[src/rtl/ata_pkg.sv]
// ata_pkg: shared phase/lamp encodings and index helper for adaptive_traffic_arbiter_n.
package ata_pkg;
  localparam logic [1:0] PH_GREEN  = 2'b00;
  localparam logic [1:0] PH_AMBER  = 2'b01;
  localparam logic [1:0] PH_ALLRED = 2'b10;
  localparam logic [2:0] LAMP_GREEN = 3'b001;
  localparam logic [2:0] LAMP_AMBER = 3'b010;
  localparam logic [2:0] LAMP_RED   = 3'b100;
  function automatic int inc_mod(input int i, input int n);
    return (i + 1 >= n) ? 0 : i + 1;
  endfunction
endpackage

[src/rtl/ata_next_sel.sv]
// ata_next_sel: picks the highest-demand other approach, ties to the first in round-robin order.
module ata_next_sel
  import ata_pkg::*;
#(
  parameter int N_WAY  = 4,
  parameter int SENS_W = 2
) (
  input  logic [N_WAY*SENS_W-1:0]   sens,
  input  logic [$clog2(N_WAY)-1:0]  active_idx,
  output logic [$clog2(N_WAY)-1:0]  next_idx,
  output logic [SENS_W-1:0]         max_other
);
  localparam int IW = $clog2(N_WAY);
  always_comb begin
    logic [IW-1:0] j;
    j = IW'(inc_mod(int'(active_idx), N_WAY));
    next_idx = j;
    max_other = '0;
    for (int k = 1; k < N_WAY; k++) begin
      if (sens[j*SENS_W +: SENS_W] > max_other) begin
        max_other = sens[j*SENS_W +: SENS_W];
        next_idx = j;
      end
      j = IW'(inc_mod(int'(j), N_WAY));
    end
  end
endmodule

[src/rtl/adaptive_traffic_arbiter_n.sv]
// adaptive_traffic_arbiter_n: N-way green/amber/all-red controller with demand-driven selection.
// Optional emergency preemption enabled by defining ATA_EMERG_PREEMPT_EN.
module adaptive_traffic_arbiter_n
  import ata_pkg::*;
#(
  parameter int N_WAY       = 4,
  parameter int SENS_W      = 2,
  parameter int CNT_W       = 6,
  parameter int GREEN_TIME  = 30,
  parameter int AMBER_TIME  = 3,
  parameter int ALLRED_TIME = 1,
  parameter int MAX_EXT     = 2
) (
  input  logic                      clk,
  input  logic                      rst_n,
  input  logic                      tick,
  input  logic [N_WAY*SENS_W-1:0]   sens,
`ifdef ATA_EMERG_PREEMPT_EN
  input  logic                      emerg_req,
  input  logic [$clog2(N_WAY)-1:0]  emerg_idx,
`endif
  output logic [3*N_WAY-1:0]        lights,
  output logic [1:0]                phase,
  output logic [$clog2(N_WAY)-1:0]  active_idx,
  output logic [CNT_W-1:0]          timer,
  output logic                      phase_start
);
  localparam int IW = $clog2(N_WAY);
  localparam int EW = $clog2(MAX_EXT + 2);
  logic [1:0] phase_d, phase_q;
  logic [IW-1:0] active_d, active_q, next_d, next_q, sel_idx, emerg_tgt;
  logic [CNT_W-1:0] timer_d, timer_q;
  logic [EW-1:0] ext_d, ext_q;
  logic [3*N_WAY-1:0] lights_d, lights_q;
  logic phase_start_d, phase_start_q;
  logic [SENS_W-1:0] max_other, cur_sens;
  logic expire, preempt, hold;
  ata_next_sel #(.N_WAY(N_WAY), .SENS_W(SENS_W)) u_sel (
    .sens(sens), .active_idx(active_q), .next_idx(sel_idx), .max_other(max_other)
  );
`ifdef ATA_EMERG_PREEMPT_EN
  assign preempt   = emerg_req && emerg_idx != active_q;
  assign hold      = emerg_req && emerg_idx == active_q;
  assign emerg_tgt = emerg_idx;
`else
  assign preempt   = 1'b0;
  assign hold      = 1'b0;
  assign emerg_tgt = '0;
`endif
  assign cur_sens = sens[active_q*SENS_W +: SENS_W];
  assign expire   = tick && timer_q == '0;
  always_comb begin
    phase_d  = phase_q;
    active_d = active_q;
    next_d   = next_q;
    ext_d    = ext_q;
    timer_d  = (tick && timer_q != '0) ? timer_q - CNT_W'(1) : timer_q;
    case (phase_q)
      PH_GREEN:
        if (preempt) begin
          phase_d = PH_AMBER;
          timer_d = CNT_W'(AMBER_TIME - 1);
        end else if (expire) begin
          timer_d = CNT_W'(GREEN_TIME - 1);
          // Extend only while this approach strictly dominates and the cap allows it
          if (!hold && max_other != '0) begin
            if (cur_sens > max_other && ext_q < EW'(MAX_EXT)) ext_d = ext_q + EW'(1);
            else begin
              phase_d = PH_AMBER;
              timer_d = CNT_W'(AMBER_TIME - 1);
            end
          end
        end
      PH_AMBER:
        if (expire) begin
          phase_d = PH_ALLRED;
          timer_d = CNT_W'(ALLRED_TIME - 1);
          next_d  = preempt ? emerg_tgt : sel_idx;
        end
      PH_ALLRED:
        if (expire) begin
          phase_d  = PH_GREEN;
          active_d = next_q;
          timer_d  = CNT_W'(GREEN_TIME - 1);
          ext_d    = '0;
        end
      default: begin
        phase_d = PH_GREEN;
        timer_d = CNT_W'(GREEN_TIME - 1);
      end
    endcase
    for (int i = 0; i < N_WAY; i++)
      lights_d[i*3 +: 3] = (IW'(i) != active_d || phase_d == PH_ALLRED) ? LAMP_RED :
                           (phase_d == PH_AMBER) ? LAMP_AMBER : LAMP_GREEN;
    phase_start_d = phase_d != phase_q;
  end
  always_ff @(posedge clk) begin
    if (!rst_n) begin
      phase_q       <= PH_GREEN;
      active_q      <= '0;
      next_q        <= '0;
      timer_q       <= CNT_W'(GREEN_TIME - 1);
      ext_q         <= '0;
      lights_q      <= {{(N_WAY-1){LAMP_RED}}, LAMP_GREEN};
      phase_start_q <= 1'b0;
    end else begin
      phase_q       <= phase_d;
      active_q      <= active_d;
      next_q        <= next_d;
      timer_q       <= timer_d;
      ext_q         <= ext_d;
      lights_q      <= lights_d;
      phase_start_q <= phase_start_d;
    end
  end
  assign lights      = lights_q;
  assign phase       = phase_q;
  assign active_idx  = active_q;
  assign timer       = timer_q;
  assign phase_start = phase_start_q;
endmodule

[config.mk]
export PLATFORM = ihp-sg13g2
export DESIGN_NAME = adaptive_traffic_arbiter_n
export DESIGN_NICKNAME = d
export VERILOG_FILES = /design/src/rtl/ata_pkg.sv /design/src/rtl/ata_next_sel.sv /design/src/rtl/adaptive_traffic_arbiter_n.sv
export SDC_FILE = /design/constraint.sdc
export NUM_CORES = 1
export LEC_CHECK = 0
export ABC_AREA = 1
export BUFFER_PORTS_ARGS = -buffer_cell sg13g2_buf_2
export CAP_MARGIN = 10
export CORE_MARGIN = 20
export CORE_UTILIZATION = 60
export CTS_CLUSTER_DIAMETER = 150
export DETAILED_ROUTE_END_ITERATION = 7
export GPL_ROUTABILITY_DRIVEN = 0
export PLACE_DENSITY = 0.87
export SETUP_SLACK_MARGIN = 0.2
export SLEW_MARGIN = 20
export SYNTH_ARGS = -nofsm -noshare
export SYNTH_HDL_FRONTEND = slang
export SYNTH_SLANG_ARGS = --single-unit
[constraint.sdc]
create_clock -name clk -period 3.9 [get_ports clk]
set_input_delay 0 -clock clk [delete_from_list [all_inputs] [get_ports clk]]
set_output_delay 0 -clock clk [all_outputs]
set_load 0.1 [all_outputs]
---- Yosys cells after proc, flatten, opt, wreduce, memory -nomap -nowiden ----
Index checks and enable logic that the tools add are counted.
word-level totals
  bits in registers ....................... 27
  latch bits .............................. 0
  bits in writable memories ............... 0
  bits in read-only memories .............. 0
  output and inout bits ................... 23
  logic and storage cells ................. 90
  memories kept ........................... 0
cells by class
  $add $sub $neg .......................... 5
  $mul .................................... 0
  divide/modulo/power cells ............... 0
  $lt $le $gt $ge ......................... 8
  equal/unequal tests ..................... 12
  shifts and indexed selects .............. 4
  mux-type cells .......................... 30
  bitwise logic cells ..................... 1
  reductions and logical operators ........ 19
operators by type and width
  operator                                                            count
  2-bit two-way mux                                                   20
  8-bit by 4-bit indexed part select with 2-bit output                4
  6-bit two-way mux                                                   4
  6-bit one-hot mux with 3 select lines                               1
  5-bit two-way mux                                                   2
  2-bit by 1-bit adder with 3-bit output, second input constant       3
  3-bit >= comparator, second input constant                          3
  2-bit inequality test, second input constant                        4
  2-bit OR reduction                                                  4
  2-bit greater-than comparator                                       3
  6-bit zero test                                                     1
  2-bit one-hot mux with 3 select lines                               1
  2-bit nonzero test                                                  3
  6-bit nonzero test                                                  1
  6-bit by 1-bit subtractor with 6-bit output, second input constant  1
  5-bit AND reduction                                                 1
  2-bit by 1-bit == test with 1-bit output, second input constant     2
  2-bit == test, second input constant                                2
  1-bit logical OR                                                    4
  2-bit inequality test, first input constant                         2
  2-bit one-hot mux with 2 select lines                               1
  1-bit logical AND                                                   3
  3-bit two-way mux                                                   1
  2-bit by 1-bit adder with 2-bit output, second input constant       1
  7 further kinds                                                     7

---- Depth between registers and ports, before layout ----
Gate-level depths: netlist (run 1).
  word-level depth ........................ 21
  mapped depth ............................ 19
  gate-level depth less buffers ........... 18

---- By module ----
Synthesis (run 1) repeated with hierarchy kept, for this count alone.
unflattened totals
  cells, all modules ...................... 256
  area, all modules ....................... 3,233.3 um^2
modules (own cells, without submodules)
  module                      instances  cells each  area each (um^2)  sequential area each (um^2)
  adaptive_traffic_arbiter_n  1          165         2,451.3           1,322.7
  ata_next_sel                1          91          782.0             0.0

---- Worst setup path after synthesis (run 1) ----
No wires, ideal clock.
  path kind ............................... register -> register
  from .................................... register active_q[0] (netlist: active_idx[0])
  to ...................................... register lights_q[1] (netlist: lights[1])
  library setup time ...................... 0.121 ns
  arrival time ............................ 1.619 ns
  data required time ...................... 3.779 ns
  path slack .............................. 2.160 ns
  cell stages (with the launch flop) ...... 15
  buffers on the path ..................... 1
  path through ............................ dfrbpq_1 -> buf_8 -> xor2_1 -> nand2_1 -> o21ai_1 -> nand2_1 -> nand2_1 -> nand2_2 -> nand3_1 -> nand2_2 -> nand2_2 -> nand3_1 -> nand2_2 -> nand2_1 -> nor2b_1
on the way
  cells in the longest elaborated chain, start to end .. 21
  elaborated cells between the ends (all ways) .. 34
ends and longest elaborated chain
  what                                    line                               RTL
  start: declaration                      adaptive_traffic_arbiter_n.sv:31   logic [IW-1:0] active_d, active_q, next_d, next_q, sel_idx, emerg_tgt;
  start signal: assignment                adaptive_traffic_arbiter_n.sv:108  active_q <= active_d;
  2-bit by 1-bit adder with 3-bit output  ata_pkg.sv:10                      return (i + 1 >= n) ? 0 : i + 1;
  3-bit >= comparator                     ata_pkg.sv:10
  2-bit two-way mux                       ata_pkg.sv:10
  2-bit by 1-bit adder with 3-bit output  ata_pkg.sv:10
  3-bit >= comparator                     ata_pkg.sv:10
  2-bit two-way mux                       ata_pkg.sv:10
  2-bit by 1-bit adder with 3-bit output  ata_pkg.sv:10
  3-bit >= comparator                     ata_pkg.sv:10
  [... 5 more ...]                        n/a
  1-bit logical AND                       adaptive_traffic_arbiter_n.sv:67   if (cur_sens > max_other && ext_q < EW'(MAX_EXT)) ext_d = ext_q + EW'(1);
  2-bit two-way mux                       adaptive_traffic_arbiter_n.sv:67
  2-bit two-way mux                       adaptive_traffic_arbiter_n.sv:66   if (!hold && max_other != '0) begin
  2-bit two-way mux                       adaptive_traffic_arbiter_n.sv:63   end else if (expire) begin
  2-bit one-hot mux with 3 select lines   adaptive_traffic_arbiter_n.sv:58   case (phase_q)
  2-bit == test                           adaptive_traffic_arbiter_n.sv:93   lights_d[i*3 +: 3] = (IW'(i) != active_d || phase_d == PH_ALLRED) ? LAMP_RED :
  1-bit logical OR                        adaptive_traffic_arbiter_n.sv:93
  2-bit OR reduction (no source line)     n/a
  end signal: assignment                  adaptive_traffic_arbiter_n.sv:104  lights_q <= {{(N_WAY-1){LAMP_RED}}, LAMP_GREEN};
  end signal: assignment                  adaptive_traffic_arbiter_n.sv:112  lights_q <= lights_d;
  end: declaration                        adaptive_traffic_arbiter_n.sv:34   logic [3*N_WAY-1:0] lights_d, lights_q;
Several ways; a longest one is shown, not always the timed one.
A chain may end at the register's enable or synchronous reset.

---- Worst setup path after layout (run 1) ----
Ends and elaborated chain as after synthesis.

==> results.json, run 1 <==
{
  "nFillCells": 218,
  "cts_tree": "built",
  "htree_levels": 2,
  "multi_input_area_um2": 1360,
  "cts_resized": 0,
  "ys_seq_area_share_pct": 45.8,
  "grt_pass1_wl_mm": 8.32,
  "clkLatencyLatePin_ns": 0.21,
  "fin_crit_sh_pct": 47.4,
  "max_freq_mhz": 541,
  "regArea_um2": 1320,
  "synth_area_leaders": "dfrbpq_1 (46%), nand2_1 (15%), nor2_1 (5.8%), a21oi_1 (5.0%), nand3_1 (4.7%)",
  "pwr-share-comb_pct": 8.5,
  "switchingPower_uw": 81.7,
  "rsz0062_at_grt": "false",
  "maxCapViolCount": 0,
  "switching_share_pct": 16.9,
  "die_area_um2": 12000,
  "rows": 17,
  "crit_path_max_fanout": 8,
  "startpoint": "active_idx[0]$_SDFF_PN0_",
  "grt_start_max_net_pins": 9,
  "cts.sinks": 27,
  "netlist_instances": 211,
  "clk_pin_slew_ns": 0.07,
  "ir_drop_v": 0.00155,
  "ctsLongestPathBuffers": 2,
  "vias": 1392,
  "nWellTaps": 0,
  "critical_path.slowest_cell": "dfrbpq_1",
  "maxSlewViolCount": 0,
  "final_nets": 289,
  "max_slew_margin_pct": 90.0,
  "grt_util_all_layers_pct": 6.16,
  "cts_setup_buffers": 0,
  "dp_hpwl_mm": 4.11,
  "fin_crit_ns": 1.85,
  "syn2layout_area_growth_pct": 17.5,
  "cp-end-kind": "flop",
  "reg2reg_from": "active_idx[0]$_SDFF_PN0_",
  "startpoint_type": "flop",
  "crit_chain": "buf_1 > buf_1 > nor2_1 > a21oi_1 > nand2_1 > o21ai_1 > nand2_1 > nand2_1 > nand2_2 > nand3_1 > nand2_2 > nand2_2 > nand3_1 > nand2_2 > nand2_1 > nor2b_1",
  "arrival_ns": 1.94,
  "yosysTopAreaCell": "dfrbpq_1",
  "synthFlopType": "dfrbpq_1",
  "cellPowerDensity_nw_per_um2": 143,
  "final-setup-viol-count": 0,
  "ys_types": 23,
  "setup-tns-final_ns": 0,
  "drtAntennaViolNets": 0,
  "wire_per_inst_um": 17.8,
  "wl_mm": 4.92,
  "place_inst": 270,
  "post-synth-top-count-cell": "nand2_1",
  "clkPwrFrac_pct": 16.3,
  "hold_class": "input pin to flop",
  "ctsRootBufferMaster": "buf_2",
  "synth_warnings": 1,
  "grt_remaining_overflow": 0,
  "worstSetupPathType": "flop to flop",
  "netlist_area_um2": 2890,
  "cts_buffers": 5,
  "drc": 0,
  "drt-initial-drc-count": 39,
  "diodes": 0,
  "synth_seq_cells": 27,
  "initial_core_util_pct": 65.0,
  "intPower_uw": 402,
  "fp.dieH_um": 109,
  "synth_common_cells": "nand2_1 (59), dfrbpq_1 (27), nor2_1 (23)",
  "drive_gt1_share_pct": 17.0,
  "slowest_delay_ns": 0.25,
  "cts_hold_buf": 1,
  "dr.pass1.iters": 4,
  "avgSynthCellArea_um2": 13.7,
  "min_from": "tick",
  "cp.required_ns": 3.99,
  "antenna_found_initial": 0,
  "clock_skew_ns": 0.00714,
  "leakagePower_nw": 79.7,
  "hold_viol_final": 0,
  "port_buffers": 33,
  "io_pins": 34,
  "vias_per_cell": 5.03,
  "yosys.area.top_type_share_pct": 45.8,
  "grt_pass1_vias": 1412,
  "tightest_slew_ns": 0.251,
  "power.share.sequential_pct": 75.2,
  "final-instance-count-excl-fill": 277,
  "drv_fanout": 0,
  "die_w_um": 109,
  "total_power_uw": 484,
  "fp.coreArea_um2": 4440,
  "status": "complete, no violations"
}
-- final timing paths --
check                         end  slack (ns)  cells after the start
min reg2reg   timer[5]$_SDFF_PN0_        0.31                      2
max          lights[1]$_SDFF_PP0_        2.05                     16
max reg2reg  lights[1]$_SDFF_PP0_        2.05                     16
min           timer[0]$_SDFF_PN1_        0.06                      3
-- sequential cells by signal, indices dropped and copies added (netlist names) --
name	count
lights	12
ext_q	2
phase_start	1
next_q	2
phase	2
timer	6
active_idx	2
-- cells in the final DEF (no fill, tap or decap) --
cell,Yosys,final
and3_1,1,1
nor3_1,3,3
xor2_1,2,2
xnor2_1,5,5
dlygate4sd3_1,0,1
nor2b_1,2,2
nand2_1,59,59
nand2_2,4,4
a21oi_1,16,16
nand3_1,15,15
inv_2,2,2
a21o_1,2,2
inv_1,21,22
nor2_1,23,23
nand2b_1,1,1
and2_1,3,3
nor2_2,2,2
o21ai_1,13,13
tiehi,1,27
or2_1,2,2
buf_1,0,3
nand3b_1,3,3
buf_2,0,38
nor4_2,1,1
dfrbpq_1,27,27
-- metal layers --
| metal | wire [µm] | track usage, % | vias to the layer above |
|---|---|---|---|
| Metal3 | 2120 | 9.76 | 18 |
| Metal1 | - | - | 795 |
| Metal2 | 2710 | 15.6 | 579 |
| Metal4 | 85 | 0 | 0 |
| Metal5 | 0 | 0 | - |
-- critical path, delay by kind of cell, from the launching register on --
kind / cells / cell delay [ns]
AOI/OAI and AO/OA: 2 / 0.17
and+or+nand+nor: 12 / 0.93
buffers and inverters: 2 / 0.38
DFF: 1 / 0.25
-- area by class of cell --
| cell class | count | share of cell area [%] |
|---|---|---|
| Clock buffer | 5 | 1.34 |
| Clock inverter | 1 | 0.160 |
| Timing Repair Buffer | 37 | 9.94 |
| Sequential cell | 27 | 39.0 |
| Tie cell | 27 | 5.77 |
| Multi-Input combinational cell | 157 | 40.0 |
| Inverter | 23 | 3.79 |
-- power by group through the flow --
stage | clock network [mW] | registers [mW] | logic (mW)
6_report | 0.0790 | 0.364 | 0.0410
5_1_grt | 0.0900 | 0.363 | 0.0455
4_1_cts | 0.0824 | 0.364 | 0.0403
2_1_floorplan | 0 | 0.380 | 0.0213
3_3_place_gp | 0 | 0.371 | 0.0389
3_5_place_dp | 0 | 0.372 | 0.0394
-- through the flow --
step	hold WS (ns)	cell area [µm²]	setup slack (ns)	utilization, %
2_1_floorplan	0.0858	3080	2.16	-
3_3_place_gp	0.214	3330	2.19	74.9
3_5_place_dp	0.218	3330	2.10	74.9
4_1_cts	0.0558	3390	2.07	76.4
5_1_grt	0.0864	3390	1.83	76.4
6_report	0.0617	3390	2.05	76.4
-- logic make-up (layout without fill, tap and decap cells) --
kind of cell | after synthesis | after routing | share of synthesized area (%)
DFF | 27 | 27 | 45.8
buffers and inverters | 26 | 66 | 6.91
and+or+nand+nor | 119 | 119 | 33.5
AOI/OAI and AO/OA | 31 | 31 | 9.99
other | 1 | 27 | 0.251
xor gates and xnor gates | 7 | 7 | 3.52
No activity file was read; power rests on OpenSTA's default activity.
==> inputs of run 2 (changes only) <==
--- a/config.mk
+++ b/config.mk
@@ -9,11 +9,11 @@
 export BUFFER_PORTS_ARGS = -buffer_cell sg13g2_buf_2
 export CAP_MARGIN = 10
 export CORE_MARGIN = 20
-export CORE_UTILIZATION = 60
+export CORE_UTILIZATION = 50
 export CTS_CLUSTER_DIAMETER = 150
 export DETAILED_ROUTE_END_ITERATION = 7
 export GPL_ROUTABILITY_DRIVEN = 0
-export PLACE_DENSITY = 0.87
+export PLACE_DENSITY = 0.77
 export SETUP_SLACK_MARGIN = 0.2
 export SLEW_MARGIN = 20
 export SYNTH_ARGS = -nofsm -noshare
==> constraint.sdc (replaced) <==
create_clock -name clk -period 1.7 [get_ports clk]
set_input_delay 0 -clock clk [delete_from_list [all_inputs] [get_ports clk]]
set_output_delay 0 -clock clk [all_outputs]
set_load 0.1 [all_outputs]
==> results.json, run 2 (synthesis gave the netlist of run 1 again) <==
{
  "cts_buffers": 5,
  "crit_chain": "xor2_1 > nand2_1 > o21ai_1 > nand2_1 > nand2_2 > nand2_2 > nand3_1 > nand2_2 > nand2_2 > nand3_1 > buf_1 > a21oi_1",
  "drtAntennaViolNets": 0,
  "r2r_slack_ns": 0.14,
  "final_cell_mix": "nand2_1 (46), buf_2 (34), tiehi (27)",
  "cts_tree": "built",
  "crit_top_cell": "nand2_2",
  "initial_core_util_pct": 53.0,
  "holdWs_ns": 0.0204,
  "vias": 1493,
  "drt-initial-drc-count": 53,
  "fin_crit_ns": 1.56,
  "port_buffers": 33,
  "die_area_um2": 13500,
  "final-instance-count-excl-fill": 299,
  "wire_per_inst_um": 18.0,
  "drive_gt1_share_pct": 28.8,
  "critical_path.slowest_cell": "dfrbpq_2",
  "tightest_slew_ns": 0.228,
  "endpoint": "lights[10]$_SDFF_PP0_",
  "arrival_ns": 1.62,
  "worstSetupPathType": "flop to flop",
  "reg2reg_depth": 12,
  "maxSlewViolCount": 0,
  "vias_per_cell": 4.99,
  "clock_skew_ns": 0.00871,
  "ctsLongestPathBuffers": 2,
  "wl_metal4_um": 168,
  "clkLatencyLatePin_ns": 0.20,
  "syn2layout_area_growth_pct": 29.3,
  "nWellTaps": 0,
  "max_freq_mhz": 641,
  "drv_fanout": 0,
  "metal2_length_mm": 3.02,
  "timing.rr.end": "lights[10]$_SDFF_PP0_",
  "slowest_delay_ns": 0.27,
  "cp.required_ns": 1.76,
  "final_nets": 309,
  "diodes": 0,
  "grt_util_all_layers_pct": 5.49,
  "grt_start_max_net_pins": 9,
  "reg2reg_from": "active_idx[0]$_SDFF_PN0_",
  "grt_pass1_wl_mm": 8.52,
  "cp-end-kind": "flop",
  "metal3WireLength_mm": 2.20,
  "drc": 0,
  "top_layer": "Metal4",
  "final-setup-viol-count": 0,
  "fp.dieH_um": 116,
  "largest_reg_flops": 12,
  "cts.sinks": 27,
  "cellPowerDensity_nw_per_um2": 325,
  "crit_path_max_fanout": 7,
  "ctsRootBufferMaster": "buf_4",
  "layout_commonest_cell": "nand2_1",
  "fin_crit_sh_pct": 91.7,
  "leakagePower_nw": 126,
  "hold_viol_final": 0,
  "rows": 19,
  "startpoint_type": "flop",
  "wl_mm": 5.39,
  "max_slew_margin_pct": 90.9,
  "io_pins": 34,
  "place_inst": 272,
  "grt_pass1_vias": 1462,
  "rsz0062_at_grt": "true",
  "die_w_um": 116,
  "htree_levels": 2,
  "clk_pin_slew_ns": 0.06,
  "status": "complete, no violations",
  "grt_remaining_overflow": 0,
  "ir_drop_v": 0.00217,
  "dr.pass1.iters": 4,
  "fp.coreArea_um2": 5450,
  "maxCapViolCount": 0,
  "startpoint": "active_idx[0]$_SDFF_PN0_",
  "antenna_found_initial": 0,
  "dp_hpwl_mm": 4.00,
  "hold_class": "input pin to flop"
}
-- run 2: area by class of cell --
cell class                      instances  area, µm²
Timing Repair Buffer                   57        508
Tie cell                               27        196
Multi-Input combinational cell        157       1460
Clock inverter                          1       5.44
Sequential cell                        27       1340
Clock buffer                            7       87.1
Inverter                               23        140
Fill cell                             280       1710
-- run 2: report_power, final --
group	internal (mW)	switching [mW]
Sequential	0.840	0.00309
Clock	0.124	0.139
Combinational	0.0360	0.0708
Total	1.00	0.213
-- run 2: worst min path at each step --
stage / startpoint / endpoint / slack (ns) / cells past startpoint
floorplan: rst_n / lights[1]$_SDFF_PP0_ / 0.09 / 2
detailed placement: rst_n / ext_q[0]$_SDFFE_PN0P_ / 0.23 / 3
finish: rst_n / ext_q[0]$_SDFFE_PN0P_ / 0.02 / 3
CTS: rst_n / ext_q[0]$_SDFFE_PN0P_ / 0.02 / 3
global placement: rst_n / ext_q[0]$_SDFFE_PN0P_ / 0.23 / 3
global route: rst_n / ext_q[0]$_SDFFE_PN0P_ / 0.03 / 3
-- run 2: critical path: cells and delay by family (launching register included) --
family	cells	cell delay, ns
buf+inv	1	0.13
simple gates	8	0.64
flops	1	0.27
compound gates	2	0.16
xor+xnor	1	0.23
-- run 2: repair_timing --
item / in CTS / in global routing
hold endpoints to repair: 0 / 0
pin swaps: 4 / 16
setup buffers: 9 / 10
setup endpoints to repair: 10 / 23
hold buffers: 0 / 0
gates resized for setup: 9 / 23
-- run 2: through the flow --
| step | cell area (µm²) | power [mW] | util, % | setup TNS (ns) | worst slack (ns) |
|---|---|---|---|---|---|
| 2_1_floorplan | 3120 | 0.923 | - | 0 | 0.152 |
| 3_3_place_gp | 3370 | 0.946 | 61.8 | 0 | 0.208 |
| 3_5_place_dp | 3370 | 0.945 | 61.8 | 0 | 0.126 |
| 4_1_cts | 3570 | 1.21 | 65.6 | 0 | 0.179 |
| 5_1_grt | 3730 | 1.25 | 68.6 | -0.0423 | -0.0171 |
| 6_report | 3730 | 1.21 | 68.6 | 0 | 0.141 |
-- run 2: routing by layer --
metal / track usage (%) / vias to the layer above
Metal1: - / 839
Metal2: 14.4 / 626
Metal3: 8.29 / 28
Metal4: 0 / 0
Metal5: 0 / -
